## src/rtl/mul_booth_seq_pkg.sv

```systemverilog
// Shared constants and types for the radix-4 Booth sequential multiplier.
// Build option: define MUL_SIGNED_EN for two's-complement operands
// (16 iterations); leave it undefined for unsigned operands (17 iterations).
package mul_pkg;

    localparam int DATA_W = 32;
    localparam int ACC_W  = 34;

`ifdef MUL_SIGNED_EN
    localparam int N_ITER = 16;
`else
    localparam int N_ITER = 17;
`endif

    // Width of the multiplier shift register: two bits retire per iteration
    localparam int Q_W   = 2 * N_ITER;
    localparam int CNT_W = $clog2(N_ITER + 1);

    typedef enum logic {
        IDLE,
        RUN
    } state_t;

    typedef enum logic [2:0] {
        ZERO,
        POS1,
        POS2,
        NEG1,
        NEG2
    } booth_sel_t;

    // Widen the multiplicand to the partial-sum width
    function automatic logic [ACC_W-1:0] ext_m(input logic [DATA_W-1:0] v);
`ifdef MUL_SIGNED_EN
        return {{(ACC_W - DATA_W){v[DATA_W-1]}}, v};
`else
        return {{(ACC_W - DATA_W){1'b0}}, v};
`endif
    endfunction

    // Widen the multiplier so the final triplet recodes its extension
    function automatic logic [Q_W-1:0] ext_q(input logic [DATA_W-1:0] v);
`ifdef MUL_SIGNED_EN
        return v;
`else
        return {{(Q_W - DATA_W){1'b0}}, v};
`endif
    endfunction

endpackage

```

## src/rtl/mul_booth_seq_if.sv

```systemverilog
// Start/ready handshake and operand/product bus of the Booth multiplier.
interface mul_booth_seq_if;
    import mul_pkg::*;

    logic              start;
    logic [DATA_W-1:0] M;
    logic [DATA_W-1:0] Q;
    logic [DATA_W-1:0] product_hi;
    logic [DATA_W-1:0] product_lo;
    logic              ready;
    logic              done;

    modport master (
        output start, M, Q,
        input  product_hi, product_lo, ready, done
    );

    modport slave (
        input  start, M, Q,
        output product_hi, product_lo, ready, done
    );

endinterface

```

## src/rtl/mul_booth_seq_booth_r4_enc.sv

```systemverilog
// Radix-4 Booth digit recoder: {q[2i+1], q[2i], q[2i-1]} -> signed multiple select.
module booth_r4_enc
    import mul_pkg::*;
(
    input  logic [2:0] triplet,
    output booth_sel_t sel
);

    // Map each overlapping bit triplet to one of the five Booth multiples
    always_comb begin
        sel = ZERO;
        case (triplet)
            3'b000, 3'b111: sel = ZERO;
            3'b001, 3'b010: sel = POS1;
            3'b011:         sel = POS2;
            3'b100:         sel = NEG2;
            3'b101, 3'b110: sel = NEG1;
            default:        sel = ZERO;
        endcase
    end

endmodule

```

## src/rtl/mul_booth_seq.sv

```systemverilog
// Sequential 32x32->64 radix-4 Booth multiplier, one recoded digit per clock.
// Build option MUL_SIGNED_EN selects signed operands (16 iterations);
// undefined gives unsigned operands (17 iterations).
// The running product lives in {acc_hi, acc_lo, q_m1}: acc_hi is the 34-bit
// partial sum, acc_lo starts as the extended multiplier and fills with
// retired product bits from the top as the multiplier bits drain out the bottom.
module mul_booth_seq
    import mul_pkg::*;
(
    input  logic clk,
    input  logic reset,
    mul_booth_seq_if.slave bus
);

    state_t            state;
    logic [CNT_W-1:0]  cnt;
    logic [ACC_W-1:0]  m_ext;
    logic [ACC_W-1:0]  acc_hi;
    logic [Q_W-1:0]    acc_lo;
    logic              q_m1;

    booth_sel_t        sel;
    logic [ACC_W-1:0]  term;
    logic [ACC_W-1:0]  sum;
    logic [ACC_W-1:0]  hi_next;
    logic [Q_W-1:0]    lo_next;
    logic [63:0]       prod_next;

    booth_r4_enc u_enc (
        .triplet ({acc_lo[1:0], q_m1}),
        .sel     (sel)
    );

    // Pick the Booth multiple; negatives are formed as ~x+1 at full width
    always_comb begin
        term = '0;
        case (sel)
            ZERO:    term = '0;
            POS1:    term = m_ext;
            POS2:    term = m_ext << 1;
            NEG1:    term = ~m_ext + ACC_W'(1);
            NEG2:    term = ~(m_ext << 1) + ACC_W'(1);
            default: term = '0;
        endcase
    end

    // Add into the upper part, then arithmetic-shift the whole register right by 2
    always_comb begin
        sum       = acc_hi + term;
        hi_next   = {{2{sum[ACC_W-1]}}, sum[ACC_W-1:2]};
        lo_next   = {sum[1:0], acc_lo[Q_W-1:2]};
        prod_next = 64'({hi_next, lo_next});
    end

    // Control FSM with iteration counter, datapath registers and registered outputs
    always_ff @(posedge clk) begin
        if (reset) begin
            state          <= IDLE;
            cnt            <= '0;
            m_ext          <= '0;
            acc_hi         <= '0;
            acc_lo         <= '0;
            q_m1           <= 1'b0;
            bus.product_hi <= '0;
            bus.product_lo <= '0;
            bus.ready      <= 1'b1;
            bus.done       <= 1'b0;
        end else begin
            bus.done <= 1'b0;
            case (state)
                IDLE: begin
                    if (bus.start) begin
                        m_ext     <= ext_m(bus.M);
                        acc_hi    <= '0;
                        acc_lo    <= ext_q(bus.Q);
                        q_m1      <= 1'b0;
                        cnt       <= CNT_W'(N_ITER);
                        bus.ready <= 1'b0;
                        state     <= RUN;
                    end
                end
                RUN: begin
                    acc_hi <= hi_next;
                    acc_lo <= lo_next;
                    q_m1   <= acc_lo[1];
                    cnt    <= cnt - CNT_W'(1);
                    if (cnt == CNT_W'(1)) begin
                        bus.product_hi <= prod_next[63:32];
                        bus.product_lo <= prod_next[31:0];
                        bus.done       <= 1'b1;
                        bus.ready      <= 1'b1;
                        state          <= IDLE;
                    end
                end
                default: begin
                    state     <= IDLE;
                    bus.ready <= 1'b1;
                end
            endcase
        end
    end

endmodule

```

## src/flat_wrapper.sv

```systemverilog
// flat-port wrapper written by rule: the top's interface ports become plain ports
module mul_booth_seq_flat import mul_pkg::*;
  (clk, reset, bus_start, bus_M, bus_Q, bus_product_hi, bus_product_lo, bus_ready, bus_done);
  mul_booth_seq_if bus_i ();
  input  logic clk;
  input  logic reset;
  input wire logic [$bits(bus_i.start)-1:0] bus_start;
  input wire logic [$bits(bus_i.M)-1:0] bus_M;
  input wire logic [$bits(bus_i.Q)-1:0] bus_Q;
  output wire logic [$bits(bus_i.product_hi)-1:0] bus_product_hi;
  output wire logic [$bits(bus_i.product_lo)-1:0] bus_product_lo;
  output wire logic [$bits(bus_i.ready)-1:0] bus_ready;
  output wire logic [$bits(bus_i.done)-1:0] bus_done;
  assign bus_i.start = bus_start;
  assign bus_i.M = bus_M;
  assign bus_i.Q = bus_Q;
  assign bus_product_hi = bus_i.product_hi;
  assign bus_product_lo = bus_i.product_lo;
  assign bus_ready = bus_i.ready;
  assign bus_done = bus_i.done;
  mul_booth_seq u_core (.clk(clk), .reset(reset), .bus(bus_i));
endmodule
```

## config.mk

```make
export PLATFORM = asap7
export DESIGN_NAME = mul_booth_seq_flat
export DESIGN_NICKNAME = d
export VERILOG_FILES = /design/src/rtl/mul_booth_seq_pkg.sv /design/src/rtl/mul_booth_seq_if.sv /design/src/rtl/mul_booth_seq_booth_r4_enc.sv /design/src/rtl/mul_booth_seq.sv /design/src/flat_wrapper.sv
export SDC_FILE = /design/constraint.sdc
export NUM_CORES = 1
export LEC_CHECK = 0
export ABC_AREA = 1
export BUFFER_PORTS_ARGS = -buffer_cell BUFx2_ASAP7_75t_R
export CORE_AREA = 1.2 1.2 23.1 23.3
export CORNER = BC
export DETAILED_ROUTE_END_ITERATION = 7
export DIE_AREA = 0 0 24.3 24.5
export GPL_TIMING_DRIVEN = 1
export HOLD_SLACK_MARGIN = 12.0
export PLACE_DENSITY = 0.59
export REMOVE_ABC_BUFFERS = 1
export SYNTH_ARGS = -nofsm -noshare
export SYNTH_HDL_FRONTEND = slang
export SYNTH_HIERARCHICAL = 1
export SYNTH_MINIMUM_KEEP_SIZE = 0
export SYNTH_SLANG_ARGS = --single-unit
```

## constraint.sdc

```tcl
# times in ps, capacitances in fF
create_clock -name clk -period 420 [get_ports clk]
set_clock_uncertainty 10 [all_clocks]
set_input_delay 21 -clock clk [delete_from_list [all_inputs] [get_ports clk]]
set_output_delay 21 -clock clk [all_outputs]
set_load 5 [all_outputs]
```

==> results of run 1 <==
==> metrics by stage <==
stage	instance area [um^2]	setup TNS, ps	power (W)	utilization [%]	setup WS (ps)
4_1_cts	230	0	0.00199	48.2	1.20
3_5_place_dp	202	0	0.00118	42.2	4.84
6_report	231	0	0.00199	48.4	11.8
2_1_floorplan	184	-8478	0.00110	-	-117
5_1_grt	231	-0.281	0.00204	48.4	-0.253
3_3_place_gp	202	0	0.00118	42.2	9.56
==> worst reg2reg max path: cells and delay by family (launching register included) <==
kind,cells,stage delay (ps)
AOI/OAI and AO/OA,6,85
buffers and inverters,3,64
xor gates and xnor gates,2,51
DFF,1,35
and+or+nand+nor,8,149
==> worst max-delay path by stage <==
stage | start | end | slack (ps)
after detailed placement | u_core/q_m1$_SDFFE_PP0P_ | u_core/acc_hi[19]$_SDFFE_PP0P_ | 5
after floorplan | u_core/acc_lo[0]$_SDFFE_PP0P_ | u_core/acc_hi[19]$_SDFFE_PP0P_ | -117
after CTS | u_core/q_m1$_SDFFE_PP0P_ | u_core/acc_hi[23]$_SDFFE_PP0P_ | 1
after global routing | u_core/q_m1$_SDFFE_PP0P_ | u_core/acc_hi[16]$_SDFFE_PP0P_ | -0.3
final | u_core/q_m1$_SDFFE_PP0P_ | u_core/acc_hi[23]$_SDFFE_PP0P_ | 12
after global placement | u_core/q_m1$_SDFFE_PP0P_ | u_core/acc_hi[19]$_SDFFE_PP0P_ | 10
==> sequential cells by signal, summed over array words and instances, names as in the netlist <==
register / flops
u_core/m_ext: 32
u_core/bus.product_lo: 32
u_core/bus.ready: 1
u_core/bus.done: 1
u_core/q_m1: 1
u_core/cnt: 5
u_core/acc_hi: 32
u_core/bus.product_hi: 32
u_core/state: 1
u_core/acc_lo: 34
==> timing repair <==
| action | in CTS | in global routing |
|---|---|---|
| endpoints found under the hold margin | 78 | 0 |
| setup buffers | 0 | 5 |
| gates resized for setup | 0 | 11 |
| setup endpoints to repair | 0 | 30 |
| hold buffers | 283 | 0 |
==> cells by family (layout without fill, tap and decap cells) <==
kind of cell / Yosys count / count (layout) / share of synthesized area [%]
adders and majority gates: 6 / 6 / 0.454
DFF: 171 / 171 / 26.3
buffers and inverters: 375 / 783 / 10.0
xor gates and xnor gates: 70 / 70 / 5.99
AOI/OAI and AO/OA: 488 / 488 / 30.0
and+or+nand+nor: 505 / 505 / 27.2
==> routing by layer <==
layer  share of wire, %  vias up  wire length, um  track usage (%)
M6                    0        0                0                0
M3                   48      471             2100             17.9
M2                   45     7847             1970             22.2
M1                    -     5997                -                -
M4                  5.7       64              250             1.84
M7                    0        -                0                0
M5                  1.8        0               78             1.64
==> final cells by class <==
class | count | share of cell area [%]
well taps | 162 | 2.05
clock inverters | 11 | 0.840
clock buffers | 20 | 2.64
flip-flops and latches | 171 | 21.6
inverters | 301 | 5.77
repair buffers | 451 | 14.7
multi-input cells | 1069 | 52.4
==> power by group <==
| part | total [W] | switching (W) | leakage [nW] | internal, W |
|---|---|---|---|---|
| sequential | 0.000683 | 0.0000292 | 28.0 | 0.000654 |
| combinational | 0.000545 | 0.000307 | 117 | 0.000238 |
| clock | 0.000758 | 0.000314 | 7.34 | 0.000443 |
==> cell usage in the layout, fill, tap and decap left out, drive strengths merged, types with 2 or more instances in the layout <==
cell	Yosys	layout
OR2	4	4
AO22	84	84
XOR2	62	62
AO32	7	7
DFFHQN	171	171
AO21	38	38
OA21	88	88
AND4	2	2
NOR3	23	23
MAJ	5	5
AND3	19	19
AOI22	16	16
XNOR2	8	8
AND2	94	94
OAI21	120	120
CKINVDC	0	3
OA211	2	2
INV	301	309
AO221	16	16
OAI22	6	6
NAND3	44	44
BUF	74	471
AOI21	110	110
NAND2	173	173
NOR2	145	145
==> results.toml, run 1 <==
[cells_and_area]
antenna_cells = 0
seq_area_um2 = 49.9
multi_input_area_um2 = 121
drive_gt1_share_pct = 39.2
final_nets = 2079
area.growth.synth_to_final_pct = 21.8
fillers = 2542
fin_cells = 2185

[worst_setup_path]
endpoint_kind = "register"
required_ps = 456
rr_worst_depth = 19
cp_num_buf_inv = 3
reg2reg_slack_ps = 12
cp.arrival_ps = 444
max_stage_delay_ps = 36
start_kind = "register"
cp_slowest_cell = "AND3x1"
cp_cell_sequence = "INVx1 -> XNOR2x1 -> AOI21x1 -> INVx1 -> AND3x1 -> BUFx6f -> AND2x2 -> OAI21x1 -> NAND2x1 -> NOR2x1 -> NAND2x1 -> NOR2x1 -> OAI21x1 -> NAND2x1 -> AOI21x1 -> OAI21x1 -> XOR2x2 -> NAND2x1 -> AOI21x1"
cp_max_fo = 15
crit_top_cell = "NAND2x1"
crit_type = "reg -> reg"
critPathTopFamily = "simple AND/OR/NAND/NOR gates"
worstReg2RegEnd = "u_core/acc_hi[23]$_SDFFE_PP0P_"
cp_num_cells = 19
r2r-start = "u_core/q_m1$_SDFFE_PP0P_"

[clocking]
cts.sinks = 171
path_clk_slew_ps = 11
cts_tree = "built"
cts_buffers = 17
cts_buffer_depth = 2
clock_latency_ps = 62
cts_root_buf = "BUFx8"
htreeDepth = 4

[global_routing]
grt_max_degree = 91
grt_pass1_vias = 13302
grt_pass1_wl_um = 6880
grt_use_total_pct = 8.97
grt.overflow.total = 0

[synthesis]
ys_types = 40
synthMostInstantiatedCell = "INVx1"
yosys_warnings = 34
synth_cells = 1615
yosysTopAreaCellShare_pct = 26.3
synth_top_cells_by_count = "INVx1 (294), DFFHQNx1 (171), NAND2x1 (156)"
ys.flop_type = "DFFHQNx1"
synth_area_leader_cell = "DFFHQNx1"
ys_top_cells_by_area = "DFFHQNx1 (26%), OAI21x1 (7.4%), NAND2x1 (7.2%)"
synthArstFlopShare_pct = 0
synthesis.area_um2 = 190
ys_seq_elements = 171
synth_area_per_cell_um2 = 0.117
ys_seq_area_share_pct = 26.3

[sta]
hold_violations = 0
worst_hold_slack_ps = 15.4
maxSlewViolCount = 0
slew_headroom_pct = 49.3
fmax_mhz = 2450
tightest_slew_ps = 162
finalSetupViolCount = 0
finalCritPeriodShare_pct = 97.2
period_needed_ps = 408

[worst_hold_path]
holdCritPathClass = "in -> reg"
whs_endpoint = "u_core/acc_lo[8]$_SDFFE_PP0P_"
hp-start = "bus_Q[8]"
hold_depth = 6

[die]
ioPinCount = 133
die_w_um = 24.3
fp-row-count = 81
die_y_um = 24.5
initial_utilization_pct = 39.7
die_area_um2 = 595
core-area_um2 = 477

[detailed_routing]
drt-wirelength-per-cell_um = 2.01
viasPerCell = 6.58
drcViolationCount = 0
num_vias = 14379
antenna_left = 0
wirelength_um = 4400
dr.pass1.iters = 4
dr.first_iter.drc_count = 178

[power]
peakVddDrop_mv = 9.38
power.leakage_nw = 152
power-per-cell-area_nw_per_um2 = 8600

[placement]
portBuffers = 132
gp_congestion = 0.572
dp_hpwl_um = 3320
place_inst = 1866

[run]
drv_cap = 0

[run_status]
outcome = "completed"
No activity file was read; power rests on OpenSTA's default activity.
==> inputs of run 2 (changes only) <==
--- a/config.mk
+++ b/config.mk
@@ -13,6 +13,7 @@
 export DIE_AREA = 0 0 24.3 24.5
 export GPL_TIMING_DRIVEN = 1
 export HOLD_SLACK_MARGIN = 12.0
+export MAX_ROUTING_LAYER = M5
 export PLACE_DENSITY = 0.59
 export REMOVE_ABC_BUFFERS = 1
 export SYNTH_ARGS = -nofsm -noshare
==> run 2 against run 1 <==
Compared with the run above: count of clock-buffer cells in the layout fell by 1; clock power fell by 1%; global-route usage is 2.8 points higher; maximum frequency up 0.90%; utilization up 0.22 points; largest cell class unchanged.
==> results.toml, run 2 (synthesis gave the netlist of run 1 again) <==
[cells_and_area]
largest-register = "u_core/acc_lo"
seq_area_um2 = 49.9
layout_commonest_cell = "BUFx2"
largest_reg_flops = 34
layout_common_cells = "BUFx2 (412), INVx1 (291), DFFHQNx1 (169), NAND2x1 (153), NOR2x1 (129)"
final_nets = 2078
drive_gt1_share_pct = 39.1
stdcell_area_um2 = 232
antenna_cells = 0
multi_input_area_um2 = 121
area.growth.synth_to_final_pct = 22.3
fillers = 2546

[clocking]
cts.sinks = 171
clock_latency_ps = 63
cts_tree = "built"
path_clk_slew_ps = 16
cts_buffers = 17
cts_buffer_depth = 2
cts_root_buf = "BUFx8"
htreeDepth = 4

[worst_setup_path]
critPathTopFamily = "buffers and inverters"
cp_slowest_cell = "XOR2x2"
crit_type = "reg -> reg"
r2r-start = "u_core/q_m1$_SDFFE_PP0P_"
start_kind = "register"
required_ps = 466
cp_cell_sequence = "INVx1 -> XNOR2x1 -> AOI21x1 -> INVx2 -> AND3x2 -> BUFx6f -> BUFx6f -> BUFx6f -> OAI21x1 -> NAND2x1 -> NOR2x1 -> XOR2x2 -> NOR2x2 -> NAND3x1 -> INVx1 -> OAI21x1 -> AOI21x1 -> OAI21x1 -> AOI21x1 -> BUFx2"
max_stage_delay_ps = 36
cp_max_fo = 14
endpoint_kind = "register"
cp_num_buf_inv = 7
cp.arrival_ps = 450
crit_path_start = "u_core/q_m1$_SDFFE_PP0P_"

[detailed_routing]
viasPerCell = 6.54
drt-wirelength-per-cell_um = 2.01
dr.first_iter.drc_count = 179
drcViolationCount = 0
dr.pass1.iters = 4
num_vias = 14299
wl_m4_um = 253
wl_m2_um = 1990
route.m3.wl_um = 2060
antenna_left = 0
dr.max_layer_used = "M5"
wirelength_um = 4390

[placement]
portBuffers = 132
dp_hpwl_um = 3350
pre_cts_slack_ps = 14.4
gp_congestion = 0.626
placed_area_um2 = 202

[sta]
fmax_mhz = 2470
maxSlewViolCount = 0
final.setup.worst_slack_ps = 15.4
tightest_slew_ps = 169
rsz0062_at_grt = "no"
slew_headroom_pct = 47.2
finalCritPeriodShare_pct = 96.3
hold_violations = 0
finalSetupViolCount = 0
period_needed_ps = 405

[run]
drv_cap = 0

[power]
power-per-cell-area_nw_per_um2 = 8520
power.leakage_nw = 152
peakVddDrop_mv = 8.41

[worst_hold_path]
holdCritPathClass = "in -> reg"
hp-start = "bus_Q[7]"

[die]
die_w_um = 24.3
core-area_um2 = 477
die_area_um2 = 595
ioPinCount = 133
initial_utilization_pct = 39.7
die_y_um = 24.5
fp-row-count = 81

[global_routing]
grt_use_total_pct = 11.7
grt_max_degree = 91
grt_pass1_vias = 13445
grt_pass1_wl_um = 6930
grt.overflow.total = 0

[run_status]
outcome = "completed"
## run 2: cell count changes in the layout (fill, tap and decap cells not counted), sizes merged
cell	change
BUF	-2
CKINVDC	+6
INV	-4
## run 2: final timing paths
kind / end / slack (ps) / cells after the start
hold reg to reg: u_core/bus.product_hi[27]$_SDFFE_PP0P_ / 26 / 1
setup / recovery: u_core/acc_hi[30]$_SDFFE_PP0P_ / 15 / 20
setup reg to reg: u_core/acc_hi[30]$_SDFFE_PP0P_ / 15 / 20
hold / removal: u_core/acc_lo[7]$_SDFFE_PP0P_ / 14 / 6
## run 2: layout make-up
class                      count  share of cell area [%]
timing repair buffer         450                    14.7
inverter                     301                    5.74
multi-input combinational   1069                    52.2
tap                          162                    2.04
sequential                   171                    21.5
clock buffer                  19                    2.44
clock inverter                13                    1.45
## run 2: power breakdown
| part | leakage, nW | switching [W] | internal (W) | total, W |
|---|---|---|---|---|
| logic | 117 | 0.000306 | 0.000240 | 0.000546 |
| clock network | 7.13 | 0.000329 | 0.000418 | 0.000747 |
| registers | 28.0 | 0.0000293 | 0.000653 | 0.000683 |
| total | 152 | 0.000665 | 0.00131 | 0.00198 |
## run 2: metal layers
metal,track usage [%],vias to the layer above
M7,-,-
M6,-,0
M5,1.67,0
M4,1.91,66
M3,17.8,465
M2,22.4,7772
M1,-,5996
## run 2: stage by stage
step / hold slack [ps] / utilization, % / setup TNS, ps / total power [W] / std cells
global route: 12.4 / 48.6 / 0 / 0.00203 / 2185
finish: 14.3 / 48.6 / 0 / 0.00198 / 2185
detailed placement: 26.0 / 42.3 / 0 / 0.00118 / 1865
global placement: 26.4 / 42.3 / 0 / 0.00118 / 1865
floorplan: 5.73 / - / -8478 / 0.00110 / 1541
CTS: 12.5 / 48.4 / 0 / 0.00198 / 2177
## run 2: worst reg2reg max path, stage delays in order (launching register included)
cell and delay, ps:
DFFHQNx1 34, INVx1 18, XNOR2x1 23, AOI21x1 16, INVx2 15, AND3x2 32
BUFx6f 23, BUFx6f 29, BUFx6f 20, OAI21x1 10, NAND2x1 15, NOR2x1 15
XOR2x2 36, NOR2x2 15, NAND3x1 19, INVx1 11, OAI21x1 8, AOI21x1 9
OAI21x1 14, AOI21x1 10, BUFx2 17
## run 2: repair_timing
| action | CTS | global route |
|---|---|---|
| hold buffers | 280 | 0 |
| setup endpoints to repair | 0 | 14 |
| gates resized for setup | 0 | 9 |
| setup buffers | 0 | 8 |
| endpoints found under the hold margin | 78 | 0 |
